### src/rtl/clock_mode_ctrl.sv
// clock_mode_ctrl: front-panel controller for a 4-digit time display.
//   Debounces three raw keys, sequences the stopwatch and time-of-day datapaths
//   (mode select, start/reset/increment pulses, set-field select), and muxes the
//   two BCD digit buses onto Hex_0..Hex_3, blinking the field being set.
//
// Ports
//   clk, rst         system clock, synchronous active-high reset
//   key_mode/a/b     raw bouncy keys, active high
//   sw_hex[15:0]     stopwatch digits {d3,d2,d1,d0}, BCD
//   clk_hex[15:0]    clock digits {H1,H0,M1,M0}, BCD
//   mod              0 = stopwatch mode, 1 = clock mode (incl. set states)
//   sw_start         1-cycle pulse: toggle stopwatch run
//   sw_reset         1-cycle pulse: clear stopwatch
//   set_inc          1-cycle pulse: increment the field selected by set_field
//   set_field[1:0]   00 none, 10 hours, 01 minutes
//   Hex_0..Hex_3     displayed digits, 4'hF = blank
//
// Build option: define CLK_AUTO_EXIT_EN to leave the set states back to the
// clock view after AUTO_EXIT_S seconds without any key event.
module clock_mode_ctrl #(
  parameter int unsigned IN_CLK_HZ   = 50_000_000,
  parameter int unsigned DEBOUNCE_MS = 10,
  parameter int unsigned BLINK_HZ    = 2,
  parameter int unsigned AUTO_EXIT_S = 10
) (
  input  logic        clk,
  input  logic        rst,
  input  logic        key_mode,
  input  logic        key_a,
  input  logic        key_b,
  input  logic [15:0] sw_hex,
  input  logic [15:0] clk_hex,
  output logic        mod,
  output logic        sw_start,
  output logic        sw_reset,
  output logic        set_inc,
  output logic [1:0]  set_field,
  output logic [3:0]  Hex_0,
  output logic [3:0]  Hex_1,
  output logic [3:0]  Hex_2,
  output logic [3:0]  Hex_3
);

  localparam int unsigned DbCyc = IN_CLK_HZ / 1000 * DEBOUNCE_MS;
  localparam int unsigned Hp    = IN_CLK_HZ / (2 * BLINK_HZ);
  localparam int unsigned DbW   = $clog2(DbCyc + 1);
  localparam int unsigned HpW   = $clog2(Hp + 1);

  // Key index within the packed key vectors.
  localparam int unsigned KMode = 0;
  localparam int unsigned KA    = 1;
  localparam int unsigned KB    = 2;

  typedef enum logic [1:0] {StWatch, StClock, StSetHh, StSetMm} state_e;

  // ---------------------------------------------------------------------------
  // Debounce
  // ---------------------------------------------------------------------------
  logic [2:0]     key_raw;
  logic [2:0]     sync1_q, sync2_q;
  logic [2:0]     level_q, level_d;
  logic [DbW-1:0] db_cnt_q [3];
  logic [DbW-1:0] db_cnt_d [3];
  logic [2:0]     key_ev;

  assign key_raw = {key_b, key_a, key_mode};

  // The event fires in the cycle the accepted level rises, so the FSM reacts on
  // the same edge that updates level_q.
  always_comb begin
    level_d = level_q;
    key_ev  = '0;
    for (int k = 0; k < 3; k++) begin
      db_cnt_d[k] = '0;
      if (sync2_q[k] != level_q[k]) begin
        if (db_cnt_q[k] == DbW'(DbCyc - 1)) begin
          level_d[k] = sync2_q[k];
          key_ev[k]  = sync2_q[k];
        end else begin
          db_cnt_d[k] = db_cnt_q[k] + DbW'(1);
        end
      end
    end
  end

  // ---------------------------------------------------------------------------
  // Mode FSM, blink and display next state
  // ---------------------------------------------------------------------------
  state_e         state_q, state_d;
  logic           mod_q, mod_d;
  logic           sw_start_q, sw_start_d;
  logic           sw_reset_q, sw_reset_d;
  logic           set_inc_q, set_inc_d;
  logic [1:0]     set_field_q, set_field_d;
  logic [HpW-1:0] blink_cnt_q, blink_cnt_d;
  logic           blink_off_q, blink_off_d;
  logic [15:0]    hex_q, hex_d;
  logic           idle_timeout;
  logic           in_set_d;

  always_comb begin
    state_d    = state_q;
    sw_start_d = 1'b0;
    sw_reset_d = 1'b0;
    set_inc_d  = 1'b0;

    // mode beats b beats a; losers are dropped, not queued
    if (key_ev[KMode]) begin
      case (state_q)
        StWatch: state_d = StClock;
        StClock: state_d = StSetHh;
        StSetHh: state_d = StSetMm;
        default: state_d = StWatch;
      endcase
    end else if (key_ev[KB]) begin
      case (state_q)
        StWatch: sw_reset_d = 1'b1;
        StSetHh: state_d    = StSetMm;
        StSetMm: state_d    = StClock;
        default: ;
      endcase
    end else if (key_ev[KA]) begin
      case (state_q)
        StWatch:          sw_start_d = 1'b1;
        StSetHh, StSetMm: set_inc_d  = 1'b1;
        default: ;
      endcase
    end else if (idle_timeout) begin
      state_d = StClock;
    end

    in_set_d = (state_d == StSetHh) || (state_d == StSetMm);

    // Blink restarts visible on entering a set state and after every increment.
    blink_cnt_d = blink_cnt_q;
    blink_off_d = blink_off_q;
    if (!in_set_d || (state_d != state_q) || set_inc_d) begin
      blink_cnt_d = '0;
      blink_off_d = 1'b0;
    end else if (blink_cnt_q == HpW'(Hp - 1)) begin
      blink_cnt_d = '0;
      blink_off_d = ~blink_off_q;
    end else begin
      blink_cnt_d = blink_cnt_q + HpW'(1);
    end

    mod_d = (state_d != StWatch);
    case (state_d)
      StSetHh: set_field_d = 2'b10;
      StSetMm: set_field_d = 2'b01;
      default: set_field_d = 2'b00;
    endcase

    hex_d = (state_d == StWatch) ? sw_hex : clk_hex;
    if (blink_off_d && (state_d == StSetHh)) hex_d[15:8] = 8'hFF;
    if (blink_off_d && (state_d == StSetMm)) hex_d[7:0]  = 8'hFF;
  end

  always_ff @(posedge clk) begin
    if (rst) begin
      sync1_q     <= '0;
      sync2_q     <= '0;
      level_q     <= '0;
      for (int k = 0; k < 3; k++) db_cnt_q[k] <= '0;
      state_q     <= StWatch;
      mod_q       <= 1'b0;
      sw_start_q  <= 1'b0;
      sw_reset_q  <= 1'b0;
      set_inc_q   <= 1'b0;
      set_field_q <= 2'b00;
      blink_cnt_q <= '0;
      blink_off_q <= 1'b0;
      hex_q       <= '0;
    end else begin
      sync1_q     <= key_raw;
      sync2_q     <= sync1_q;
      level_q     <= level_d;
      for (int k = 0; k < 3; k++) db_cnt_q[k] <= db_cnt_d[k];
      state_q     <= state_d;
      mod_q       <= mod_d;
      sw_start_q  <= sw_start_d;
      sw_reset_q  <= sw_reset_d;
      set_inc_q   <= set_inc_d;
      set_field_q <= set_field_d;
      blink_cnt_q <= blink_cnt_d;
      blink_off_q <= blink_off_d;
      hex_q       <= hex_d;
    end
  end

  // ---------------------------------------------------------------------------
  // Idle timeout in set states
  // ---------------------------------------------------------------------------
`ifdef CLK_AUTO_EXIT_EN
  localparam int unsigned IdleCyc = AUTO_EXIT_S * IN_CLK_HZ;

  logic [31:0] idle_q, idle_d;
  logic        in_set_q;

  assign in_set_q     = (state_q == StSetHh) || (state_q == StSetMm);
  assign idle_timeout = in_set_q && (idle_q == IdleCyc - 1);

  always_comb begin
    idle_d = '0;
    if (in_set_q && (key_ev == '0) && (state_d == state_q)) idle_d = idle_q + 32'd1;
  end

  always_ff @(posedge clk) begin
    if (rst) idle_q <= '0;
    else     idle_q <= idle_d;
  end
`else
  assign idle_timeout = 1'b0;

  // AUTO_EXIT_S only matters when the timeout is built in.
  logic unused_auto_exit;
  assign unused_auto_exit = ^AUTO_EXIT_S;
`endif

  assign mod       = mod_q;
  assign sw_start  = sw_start_q;
  assign sw_reset  = sw_reset_q;
  assign set_inc   = set_inc_q;
  assign set_field = set_field_q;
  assign Hex_3     = hex_q[15:12];
  assign Hex_2     = hex_q[11:8];
  assign Hex_1     = hex_q[7:4];
  assign Hex_0     = hex_q[3:0];

endmodule

### config.mk
export PLATFORM = asap7
export DESIGN_NAME = clock_mode_ctrl
export DESIGN_NICKNAME = d
export VERILOG_FILES = /design/src/rtl/clock_mode_ctrl.sv
export SDC_FILE = /design/constraint.sdc
export NUM_CORES = 1
export LEC_CHECK = 0
export BUFFER_PORTS_ARGS = -buffer_cell BUFx2_ASAP7_75t_R
export CAP_MARGIN = 20
export CELL_PAD_IN_SITES_DETAIL_PLACEMENT = 0
export CELL_PAD_IN_SITES_GLOBAL_PLACEMENT = 1
export CORE_MARGIN = 1
export CORE_UTILIZATION = 47
export CORNER = TC
export CTS_CLUSTER_DIAMETER = 15
export DETAILED_ROUTE_END_ITERATION = 10
export GPL_TIMING_DRIVEN = 1
export PLACE_DENSITY = 0.77
export REMOVE_ABC_BUFFERS = 1
export SYNTH_ARGS = -nofsm -noshare
export SYNTH_HDL_FRONTEND = slang
export SYNTH_SLANG_ARGS = --single-unit
### constraint.sdc
# times in ps, capacitances in fF
create_clock -name clk -period 520 [get_ports clk]
set_input_delay 130 -clock clk [delete_from_list [all_inputs] [get_ports clk]]
set_output_delay 130 -clock clk [all_outputs]
set_load 3 [all_outputs]
==> results of run 1 <==
metrics by stage:
stage / worst slack, ps / power (µW)
floorplan: 114 / 286
global placement: 103 / 294
detailed placement: 95.6 / 295
CTS: 98.9 / 594
global route: 89.5 / 604
finish: 96.5 / 590
power by group through the flow:
stage                     registers [µW]  logic [µW]  clock network (µW)
final                                267        20.1                 303
after global routing                 267        21.1                 316
after CTS                            267        20.3                 307
after detailed placement             274        20.3                   0
after global placement               274        20.2                   0
after floorplan                      274        11.4                   0
per-layer routing:
metal / vias to the layer above / GRT usage, % / part of all wire (%)
M2: 2385 / 13.7 / 39
M6: 2 / 0 / 0
M4: 80 / 3.31 / 4.9
M1: 1913 / - / -
M5: 2 / 3.19 / 5.8
M3: 137 / 14.2 / 50
M7: - / 0 / 0
state kept, by name, indices dropped and copies added, names as in the netlist:
register / cells
blink_cnt_q: 24
blink_off_q: 1
db_cnt_q: 57
hex_q: 16
level_q: 3
mod: 1
set_field: 2
set_inc: 1
state_q: 2
sw_reset: 1
sw_start: 1
sync1_q: 3
sync2_q: 3
critical path: cells and delay by family (launching register included):
kind	cells	cell delay [ps]
xor gates and xnor gates	1	35
and+or+nand+nor	6	308
DFF	1	67
worst max-delay path by stage:
stage	startpoint	endpoint	slack (ps)	depth (start not counted)
6_report	db_cnt_q[0][0]$_SDFF_PP0_	db_cnt_q[0][18]$_SDFF_PP0_	97	7
5_1_grt	db_cnt_q[0][0]$_SDFF_PP0_	db_cnt_q[0][18]$_SDFF_PP0_	89	7
4_1_cts	db_cnt_q[0][0]$_SDFF_PP0_	db_cnt_q[0][18]$_SDFF_PP0_	99	7
3_5_place_dp	db_cnt_q[0][0]$_SDFF_PP0_	db_cnt_q[0][18]$_SDFF_PP0_	96	7
3_3_place_gp	db_cnt_q[0][0]$_SDFF_PP0_	db_cnt_q[0][18]$_SDFF_PP0_	103	7
2_1_floorplan	db_cnt_q[0][0]$_SDFF_PP0_	db_cnt_q[0][18]$_SDFF_PP0_	114	7
synth_stat cells:
| cell | n |
|---|---|
| DFFHQNx1_ASAP7_75t_R | 115 |
| AND3x1_ASAP7_75t_R | 72 |
| INVx1_ASAP7_75t_R | 62 |
| NAND2x1_ASAP7_75t_R | 56 |
| OR2x2_ASAP7_75t_R | 31 |
| OR3x1_ASAP7_75t_R | 28 |
| AND2x2_ASAP7_75t_R | 26 |
| OAI21x1_ASAP7_75t_R | 22 |
| OR5x1_ASAP7_75t_R | 15 |
| BUFx2_ASAP7_75t_R | 14 |
| XOR2x2_ASAP7_75t_R | 14 |
| NOR2x1_ASAP7_75t_R | 12 |
| OA211x2_ASAP7_75t_R | 12 |
| OR4x1_ASAP7_75t_R | 12 |
| XNOR2x2_ASAP7_75t_R | 9 |
| AO221x1_ASAP7_75t_R | 8 |
| AND4x1_ASAP7_75t_R | 5 |
| BUFx3_ASAP7_75t_R | 4 |
| AND5x1_ASAP7_75t_R | 3 |
| AOI21x1_ASAP7_75t_R | 3 |
| NAND3x1_ASAP7_75t_R | 2 |
| NOR3x1_ASAP7_75t_R | 2 |
| AO21x1_ASAP7_75t_R | 1 |
| OA21x2_ASAP7_75t_R | 1 |
| OA33x2_ASAP7_75t_R | 1 |
cells by family (layout without fill, tap and decap cells):
logic type | after synthesis | count (layout) | share of synthesized area, %
DFF | 115 | 115 | 47.0
AOI/OAI and AO/OA | 48 | 48 | 8.16
buffers and inverters | 80 | 153 | 5.73
and+or+nand+nor | 264 | 264 | 33.9
xor gates and xnor gates | 23 | 23 | 5.17
layout make-up:
type	instances	area, µm²	share of cell area [%]
multi-input combinational	335	33.7	40.9
inverter	62	2.71	3.30
tap	90	2.62	3.19
sequential	115	33.5	40.8
clock buffer	31	5.31	6.45
timing repair buffer	60	4.40	5.35
==> impl_results.md, run 1 <==
* Number of placed instances, taps included at between 600 and 700
* Reg2reg path depth at 7
* Worst-case clock skew at 7.83 ps
* Cell at the root of the clock tree: BUFx4_ASAP7_75t_R
* Average detailed-routed wire length per instance at 1.62 µm
* Die Wd at between 10 and 15 µm
* Critical Path, Cell by Cell: OR5x1, OR4x1, OR5x1, OR4x1, OR3x1, XOR2x2, AND2x2
* I/O pin cnt at slightly below 60
* RSZ-0062 raised after global routing: no
* Logic pwr share at around 3.4%
* Hold worst-path end: sync2_q[1]$_SDFF_PP0_
* Clock sink total at roughly 120
* Standard cell with the maximum stage delay on the critical path: OR5x1_ASAP7_75t_R
* Status: complete, no violations
* Hold WC Path Type: flip-flop to flip-flop
* NetSw at about 110 µW
* GP Congestion at ~0.54
* Startpoint types: flip-flop
* Total number of H-tree levels at 4
* Antenna-violating nets left at 0
* Kind of critical path: flip-flop to flip-flop
* Core Region at between 100 and 150 µm²
* Upper clock frequency limit at 2360 MHz
* Final routed wirelength across all metal layers at ~1100 µm
* Post-Place Cell Area at just under 80 µm²
* Die height at around 14 µm
* Cell taking the most area after synthesis: DFFHQNx1_ASAP7_75t_R
* Worst-case clock buffer depth at 2
* Max FO, Critical Path at 6
* Buffers inserted during post-CTS setup optimization at 0
* Setup TNS at 0 ps
* First-pass GRT wire length at 1890 µm
* Net total in the final layout at 628
* Critical R2R Capture: db_cnt_q[0][18]$_SDFF_PP0_
* Synth Register Bits at between 100 and 150
* Routed vias/inst at between 6 and 7
* Total setup violations reported at the end of the flow at 0
* Via count of the first global-routing pass at 4397
* Final max-slew violation count at 0
* Setup crit end kind: flip-flop
* Reg-to-reg setup timing slack at roughly 97 ps
* Initial core utilization at approximately 48%
* Share of cells above drive strength 1 at 30.7%
* Inserted Diodes at 0
* Start of the worst register-to-register path: db_cnt_q[0][0]$_SDFF_PP0_
* Final Core Density at around 55%
* Post-cts gate resize count at 0
* Via count of the routed design at 4519
* CTS Buf Count at 17
* Most frequent cells in the layout: 115 x DFFHQNx1_ASAP7_75t_R, 72 x AND3x1_ASAP7_75t_R, 63 x BUFx2_ASAP7_75t_R
* Startpoint of the tightest hold check path: sync1_q[1]$_SDFF_PP0_
* Distinct cells, synth at 25
* Peak ir drop on the vdd network at between 0.002 and 0.003 V
* Share of the synthesized area in the top cell type at between 40 and 50%
* Row cnt at 45
* Syn Std Cell Area at just over 70 µm²
* Sum of routed wire segments on M2 at roughly 440 µm
* Die area at roughly 200 µm²
* Clock-pin slew reported for the worst setup and hold paths after clock tree synthesis at between 10 and 15 ps
* Proportion of total power due to net switching at a little under a fifth
* CTS tree: done
* Post-Layout Inst Area at a little over 80 µm²
* Min Hold Slack at ~50 ps
* Signed area change from the synthesized netlist to the final layout at 15.4%
* M4 WL at about 55 µm
* DR pass1 iterations at 2
* Count of maximum capacitance violations at 0
* Hold bufs inserted after CTS at 0
* Power density normalized to cell area at 7170 nW/µm²
* Fin cells at 693
* Number of filler instances in the final layout at 794
* Crit path time final at around 420 ps
* Clock power share at 51.3%
* Hold path depth at 1
* Average cell area after synthesis at 0.134 µm²
* Critical Path RT at slightly below 600 ps
* Sequential element share of the synthesized area at between 40% and 50%
* Clock latency at the later pin of the worst-skew pair at ~85 ps
* Cell types with the largest area share after synthesis: DFFHQNx1_ASAP7_75t_R 47%, AND3x1_ASAP7_75t_R 8.8%, NAND2x1_ASAP7_75t_R 6.9%
* Post-route clock period utilization at 81.4%
* Residual DRC at 0
* Global router's overall resource usage at approximately 7.0%
* Static leakage at 0.0745 µW
* Routed length on M3 at roughly 560 µm
* Int Pwr at around 480 µW
* Maximum number of pins on one net before global-route repair at 22
* Pin slew with the least headroom to its limit at roughly 150 ps
* Number of port buffers at 58
* Slew headroom at approximately 52%
* Share of power burned in registers at a little under half
* Largest stage delay on the critical path at 68 ps
* Leading cell type in the layout, fill and taps excluded: DFFHQNx1_ASAP7_75t_R
* Data arrival at the endpoint of the critical path at roughly 490 ps
* Yosys warning count at 2
* Leftover overflow at the end of global routing at 0
* Synthesized instance count at 530
* Final HPWL from detailed placement at a little over 800 µm
* Starting DRT DRC Count at between 90 and 100
* Final hold violation count at 0
Note: power is estimated with default switching activity, not from simulation.
==> run 2, diff against run 1 <==
--- a/config.mk
+++ b/config.mk
@@ -10,12 +10,12 @@
 export CELL_PAD_IN_SITES_DETAIL_PLACEMENT = 0
 export CELL_PAD_IN_SITES_GLOBAL_PLACEMENT = 1
 export CORE_MARGIN = 1
-export CORE_UTILIZATION = 47
+export CORE_UTILIZATION = 42
 export CORNER = TC
 export CTS_CLUSTER_DIAMETER = 15
 export DETAILED_ROUTE_END_ITERATION = 10
 export GPL_TIMING_DRIVEN = 1
-export PLACE_DENSITY = 0.77
+export PLACE_DENSITY = 0.73
 export REMOVE_ABC_BUFFERS = 1
 export SYNTH_ARGS = -nofsm -noshare
 export SYNTH_HDL_FRONTEND = slang
==> constraint.sdc (replaced) <==
# times in ps, capacitances in fF
create_clock -name clk -period 359 [get_ports clk]
set_input_delay 89.75 -clock clk [delete_from_list [all_inputs] [get_ports clk]]
set_output_delay 89.75 -clock clk [all_outputs]
set_load 3 [all_outputs]
==> impl_results.md, run 2 (synthesis results as in run 1) <==
* Hold WC Path Type: input port to flip-flop
* Starting DRT DRC Count at between 100 and 150
* Static leakage at between 0.08 and 0.09 µW
* Final routed wirelength across all metal layers at 1240 µm
* Cell at the root of the clock tree: BUFx4_ASAP7_75t_R
* Leading cell type in the layout, fill and taps excluded: DFFHQNx1_ASAP7_75t_R
* I/O pin cnt at 59
* GP Congestion at around 0.55
* Via count of the routed design at 4784
* Power density normalized to cell area at around 10000 nW/µm²
* Average detailed-routed wire length per instance at approximately 1.6 µm
* Int Pwr at between 700 and 800 µW
* Residual DRC at 0
* Final setup slack of the worst path at about 1.1 ps
* Global router's overall resource usage at ~7.0%
* Kind of critical path: flip-flop to flip-flop
* Total number of H-tree levels at 4
* Register name with the most flops: db_cnt_q
* Final hold violation count at 0
* Peak ir drop on the vdd network at 0.00298 V
* Die area at roughly 230 µm²
* Logic pwr share at ~3.4%
* Worst slack at placement at -10.2 ps
* Die height at ~15 µm
* CTS Buf Count at 17
* Post-Layout Inst Area at between 80 and 90 µm²
* Via count of the first global-routing pass at between 4k and 5k
* Critical Path RT at 427 ps
* Regs by FF count: db_cnt_q (57), blink_cnt_q (24), hex_q (16)
* Pin slew with the least headroom to its limit at between 100 and 150 ps
* Row cnt at between 40 and 50
* RSZ-0062 raised after global routing: yes
* Leftover overflow at the end of global routing at 0
* Status: complete, no violations
* Startpoint types: flip-flop
* Worst-case clock buffer depth at 2
* Hold bufs inserted after CTS at 0
* Signed area change from the synthesized netlist to the final layout at 24.3%
* Max FO, Critical Path at 8
* Initial core utilization at a little over two fifths
* Slew headroom at 62.2%
* Most frequent cells in the layout: 115 x DFFHQNx1_ASAP7_75t_R, 72 x AND3x1_ASAP7_75t_R, 63 x BUFx3_ASAP7_75t_R
* Core Region at roughly 160 µm²
* Data arrival at the endpoint of the critical path at between 400 and 500 ps
* Maximum number of pins on one net before global-route repair at 18
* NetSw at roughly 180 µW
* Crit path time final at between 300 and 400 ps
* Clock-pin slew reported for the worst setup and hold paths after clock tree synthesis at 14 ps
* Clock power share at 54.0%
* Proportion of total power due to net switching at 19.4%
* Number of port buffers at between 50 and 60
* Clock latency at the later pin of the worst-skew pair at roughly 83 ps
* Antenna-violating nets left at 0
* Upper clock frequency limit at approximately 2800 MHz
* Net total in the final layout at 690
* Post-Place Cell Area at between 80 and 90 µm²
* Setup crit end kind: flip-flop
* Total setup violations reported at the end of the flow at 0
* First-pass GRT wire length at 2070 µm
* Share of power burned in registers at approximately 43%
* Share of cells above drive strength 1 at 37.4%
* Clock sink total at between 100 and 150
* Post-route clock period utilization at approximately 100%
* Final HPWL from detailed placement at roughly 900 µm
* CTS tree: done
* Die Wd at approximately 15 µm
* Count of maximum capacitance violations at 0
* Final max-slew violation count at 0
* Routed vias/inst at between 6 and 7
* Inserted Diodes at 0
* Number of flip-flops under the largest register name at 57
* DR pass1 iterations at 3
* Worst-case clock skew at between 6 and 7 ps
## run 2: cell count changes in the layout (fill, tap and decap cells not counted), sizes merged
cell | before | now
BUF | 91 | 151
INV | 62 | 65
## run 2: final timing paths
| path | start | end | slack (ps) | cells past startpoint |
|---|---|---|---|---|
| setup / recovery | db_cnt_q[0][3]$_SDFF_PP0_ | hex_q[2]$_SDFF_PP0_ | 1 | 8 |
| hold / removal | key_a | sync1_q[1]$_SDFF_PP0_ | 29 | 2 |
| setup reg to reg | db_cnt_q[0][3]$_SDFF_PP0_ | hex_q[2]$_SDFF_PP0_ | 1 | 8 |
| hold reg to reg | sync1_q[1]$_SDFF_PP0_ | sync2_q[1]$_SDFF_PP0_ | 46 | 1 |
## run 2: cell type report
| type | count | area, µm² |
|---|---|---|
| Tap cell | 94 | 2.74 |
| Sequential cell | 115 | 33.5 |
| Timing Repair Buffer | 122 | 9.89 |
| Inverter | 62 | 2.71 |
| Multi-Input combinational cell | 335 | 33.7 |
| Fill cell | 865 | 75.9 |
| Clock inverter | 3 | 0.219 |
| Clock buffer | 29 | 5.77 |
## run 2: timing repair
action | in CTS | in global routing
setup buffers | 6 | 8
gates cloned | 0 | 0
endpoints found under the setup margin | 12 | 15
resized for setup | 1 | 0
pin swaps | 2 | 27
## run 2: per-layer routing
layer	wire length, µm	GRT usage, %
M2	509	14.5
M3	603	13.9
M4	54	2.73
M5	73	3.18
M6	0	0
M7	0	0
## run 2: critical path, cell delays in order, from the launching register on
cell and delay (ps):
DFFHQNx1_ASAP7_75t_R 53, OR5x1_ASAP7_75t_R 57, OR4x1_ASAP7_75t_R 42, OR3x1_ASAP7_75t_R 41, OR4x1_ASAP7_75t_R 45, OAI21x1_ASAP7_75t_R 23
BUFx3_ASAP7_75t_R 31, AND3x1_ASAP7_75t_R 25, AO221x1_ASAP7_75t_R 23
## run 2: power by group through the flow
stage	Clock (µW)	Combinational, µW	Sequential (µW)
2_1_floorplan	0	16.5	397
3_5_place_dp	0	30.7	397
6_report	490	30.9	386
3_3_place_gp	0	30.5	397
5_1_grt	507	32.4	386
4_1_cts	495	30.9	386
## run 2: metrics by stage
step                hold WS [ps]  utilization [%]  std cells  total power [µW]  setup TNS [ps]
floorplan                   47.7                -        512               414            -621
global route                22.9             53.9        760               925           -37.8
detailed placement          49.5             49.4        714               428           -84.4
global placement            49.4             49.4        714               427           -26.7
finish                      28.6             53.9        760               907               0
CTS                         25.9             53.4        752               912               0
==> run 3, diff against run 2 <==
--- a/config.mk
+++ b/config.mk
@@ -17,6 +17,7 @@
 export GPL_TIMING_DRIVEN = 1
 export PLACE_DENSITY = 0.73
 export REMOVE_ABC_BUFFERS = 1
+export SKIP_CTS_REPAIR_TIMING = 1
 export SYNTH_ARGS = -nofsm -noshare
 export SYNTH_HDL_FRONTEND = slang
 export SYNTH_SLANG_ARGS = --single-unit
==> constraint.sdc (replaced) <==
# times in ps, capacitances in fF
create_clock -name clk -period 359 [get_ports clk]
set_input_delay 53.85 -clock clk [delete_from_list [all_inputs] [get_ports clk]]
set_output_delay 53.85 -clock clk [all_outputs]
set_load 3 [all_outputs]
==> impl_results.md, run 3 (synthesis results as in run 1) <==
* Global router's overall resource usage at roughly 6.8%
* Static leakage at 0.0885 µW
* Peak ir drop on the vdd network at approximately 0.003 V
* Core Region at between 150 and 200 µm²
* Most Crowded Layer GR: M3
* Status: complete, but fails checks
* Cell at the root of the clock tree: BUFx4_ASAP7_75t_R
* Power density normalized to cell area at roughly 10000 nW/µm²
* Total setup violations reported at the end of the flow at 5
* Residual DRC at 0
* Worst-case clock buffer depth at 2
* Die height at 15.0 µm
* Data arrival at the endpoint of the critical path at 430 ps
* Leading cell type in the layout, fill and taps excluded: DFFHQNx1_ASAP7_75t_R
* M3 global-route usage at roughly 14%
* Total number of H-tree levels at 4
* Pin slew with the least headroom to its limit at about 120 ps
* Inserted Diodes at 0
* Kind of critical path: flip-flop to flip-flop
* GP Congestion at between 0.5 and 0.6
* Final setup slack of the worst path at -3.23 ps
* Share of cells above drive strength 1 at 39.2%
* First-pass GRT wire length at around 2000 µm
* Post-Layout Inst Area at between 80 and 90 µm²
* M4 Use GR at between 2 and 3%
* Hold WC Path Type: input port to flip-flop
* Regs by FF count: db_cnt_q (57), blink_cnt_q (24), hex_q (16)
* Final routed wirelength across all metal layers at between 1000 and 1500 µm
* Post-Place Cell Area at 81.2 µm²
* Final hold violation count at 0
* Count of maximum capacitance violations at 0
* Post-route clock period utilization at 101%
* Clock-pin slew reported for the worst setup and hold paths after clock tree synthesis at roughly 14 ps
* Max FO, Critical Path at 8
* Upper clock frequency limit at between 2000 and 3000 MHz
* Startpoint types: flip-flop
* Setup TNS at -11.8 ps
* DR pass1 iterations at 4
* Start of the worst register-to-register path: db_cnt_q[0][4]$_SDFF_PP0_
* Clock sink total at between 100 and 150
* Crit path time final at 362 ps
* Global routing usage on M2 at between 10% and 20%
* Clock latency at the later pin of the worst-skew pair at slightly above 80 ps
* Register name with the most flops: db_cnt_q
* Via count of the routed design at roughly 4.8k
* Number of flip-flops under the largest register name at 57
* Die Wd at between 15 and 20 µm
* Signed area change from the synthesized netlist to the final layout at 25.2%
* Final max-slew violation count at 0
* Antenna-violating nets left at 0
* Row cnt at 47
* Leftover overflow at the end of global routing at 0
* Critical Path RT at around 430 ps
* I/O pin cnt at 59
* Number of port buffers at 58
* CTS tree: done
* Reg2reg path depth at 8
* Net total in the final layout at about 700
* Final Core Density at a little over half
* Overall power after layout at 871 µW
* Most frequent cells in the layout: 115 x DFFHQNx1_ASAP7_75t_R, 77 x BUFx2_ASAP7_75t_R, 72 x AND3x1_ASAP7_75t_R
* Routed vias/inst at just over 6
* Die area at approximately 230 µm²
* Initial core utilization at 43.3%
* CTS Buf Count at 17
* Critical R2R Capture: hex_q[2]$_SDFF_PP0_
* Via count of the first global-routing pass at around 4.6k
* Hold path depth at 2
* Average detailed-routed wire length per instance at about 1.6 µm
* Final HPWL from detailed placement at 896 µm
* Worst-case clock skew at between 5 and 6 ps
* RSZ-0062 raised after global routing: yes
* Starting DRT DRC Count at between 100 and 150
* Setup crit end kind: flip-flop
* Slew headroom at ~63%
* Violations in the final reports: setup timing
* Worst setup path startpoint: db_cnt_q[0][4]$_SDFF_PP0_
* Maximum number of pins on one net before global-route repair at 19
* Reg-to-reg setup timing slack at -3 ps
* Worst Setup EP: hex_q[2]$_SDFF_PP0_
run 3: cell types whose count changed in the layout (fill, tap and decap cells not counted), moves of 2 or more:
cell | previous run | this run
NAND2x1_ASAP7_75t_R | 56 | 53
BUFx2_ASAP7_75t_R | 59 | 77
INVx3_ASAP7_75t_R | 3 | 5
BUFx10_ASAP7_75t_R | 17 | 20
NAND2x2_ASAP7_75t_R | 0 | 3
BUFx24_ASAP7_75t_R | 3 | 1
BUFx4f_ASAP7_75t_R | 7 | 3
BUFx3_ASAP7_75t_R | 63 | 58
run 3: routing by layer:
layer	wire, µm	vias to the layer above
M2	482	2527
M4	57	68
M3	620	146
M7	0	-
M6	0	0
M1	-	2064
M5	65	0
run 3: stage by stage:
step	hold slack, ps	cells	setup WS, ps
2_1_floorplan	47.7	512	-46.6
3_3_place_gp	49.5	713	-3.72
3_5_place_dp	49.7	713	-9.66
4_1_cts	-8.79	745	-13.1
5_1_grt	0.262	773	-13.6
6_report	4.52	773	-3.23
run 3: cell type report:
type,count,area [µm²]
flip-flops and latches,115,33.5
inverters,62,2.71
repair buffers,135,10.8
fillers,821,75.2
multi-input cells,335,34.0
clock buffers,27,5.12
clock inverters,5,0.365
well taps,94,2.74
run 3: report_power, final:
group          leakage (µW)  switching [µW]  total (µW)  internal (µW)
clock               0.00790             157         450            294
combinational        0.0553            15.3        33.9           18.6
sequential           0.0253            1.61         386            385
total                0.0885             174         871            697
run 3: worst min path at each step:
stage	slack, ps	endpoint	startpoint
3_3_place_gp	49	sync2_q[1]$_SDFF_PP0_	sync1_q[1]$_SDFF_PP0_
4_1_cts	-9	sync1_q[1]$_SDFF_PP0_	key_a
5_1_grt	0.3	hex_q[12]$_SDFF_PP0_	clk_hex[12]
3_5_place_dp	50	sync2_q[0]$_SDFF_PP0_	sync1_q[0]$_SDFF_PP0_
2_1_floorplan	48	sync2_q[0]$_SDFF_PP0_	sync1_q[0]$_SDFF_PP0_
6_report	5	hex_q[12]$_SDFF_PP0_	clk_hex[12]
run 3: critical path, stage by stage, from the launching register on:
cell	delay, ps
DFFHQNx1_ASAP7_75t_R	52
OR5x1_ASAP7_75t_R	64
OR4x1_ASAP7_75t_R	45
OR3x1_ASAP7_75t_R	43
OR4x1_ASAP7_75t_R	46
OAI21x1_ASAP7_75t_R	19
BUFx6f_ASAP7_75t_R	29
AND3x1_ASAP7_75t_R	26
AO221x1_ASAP7_75t_R	21
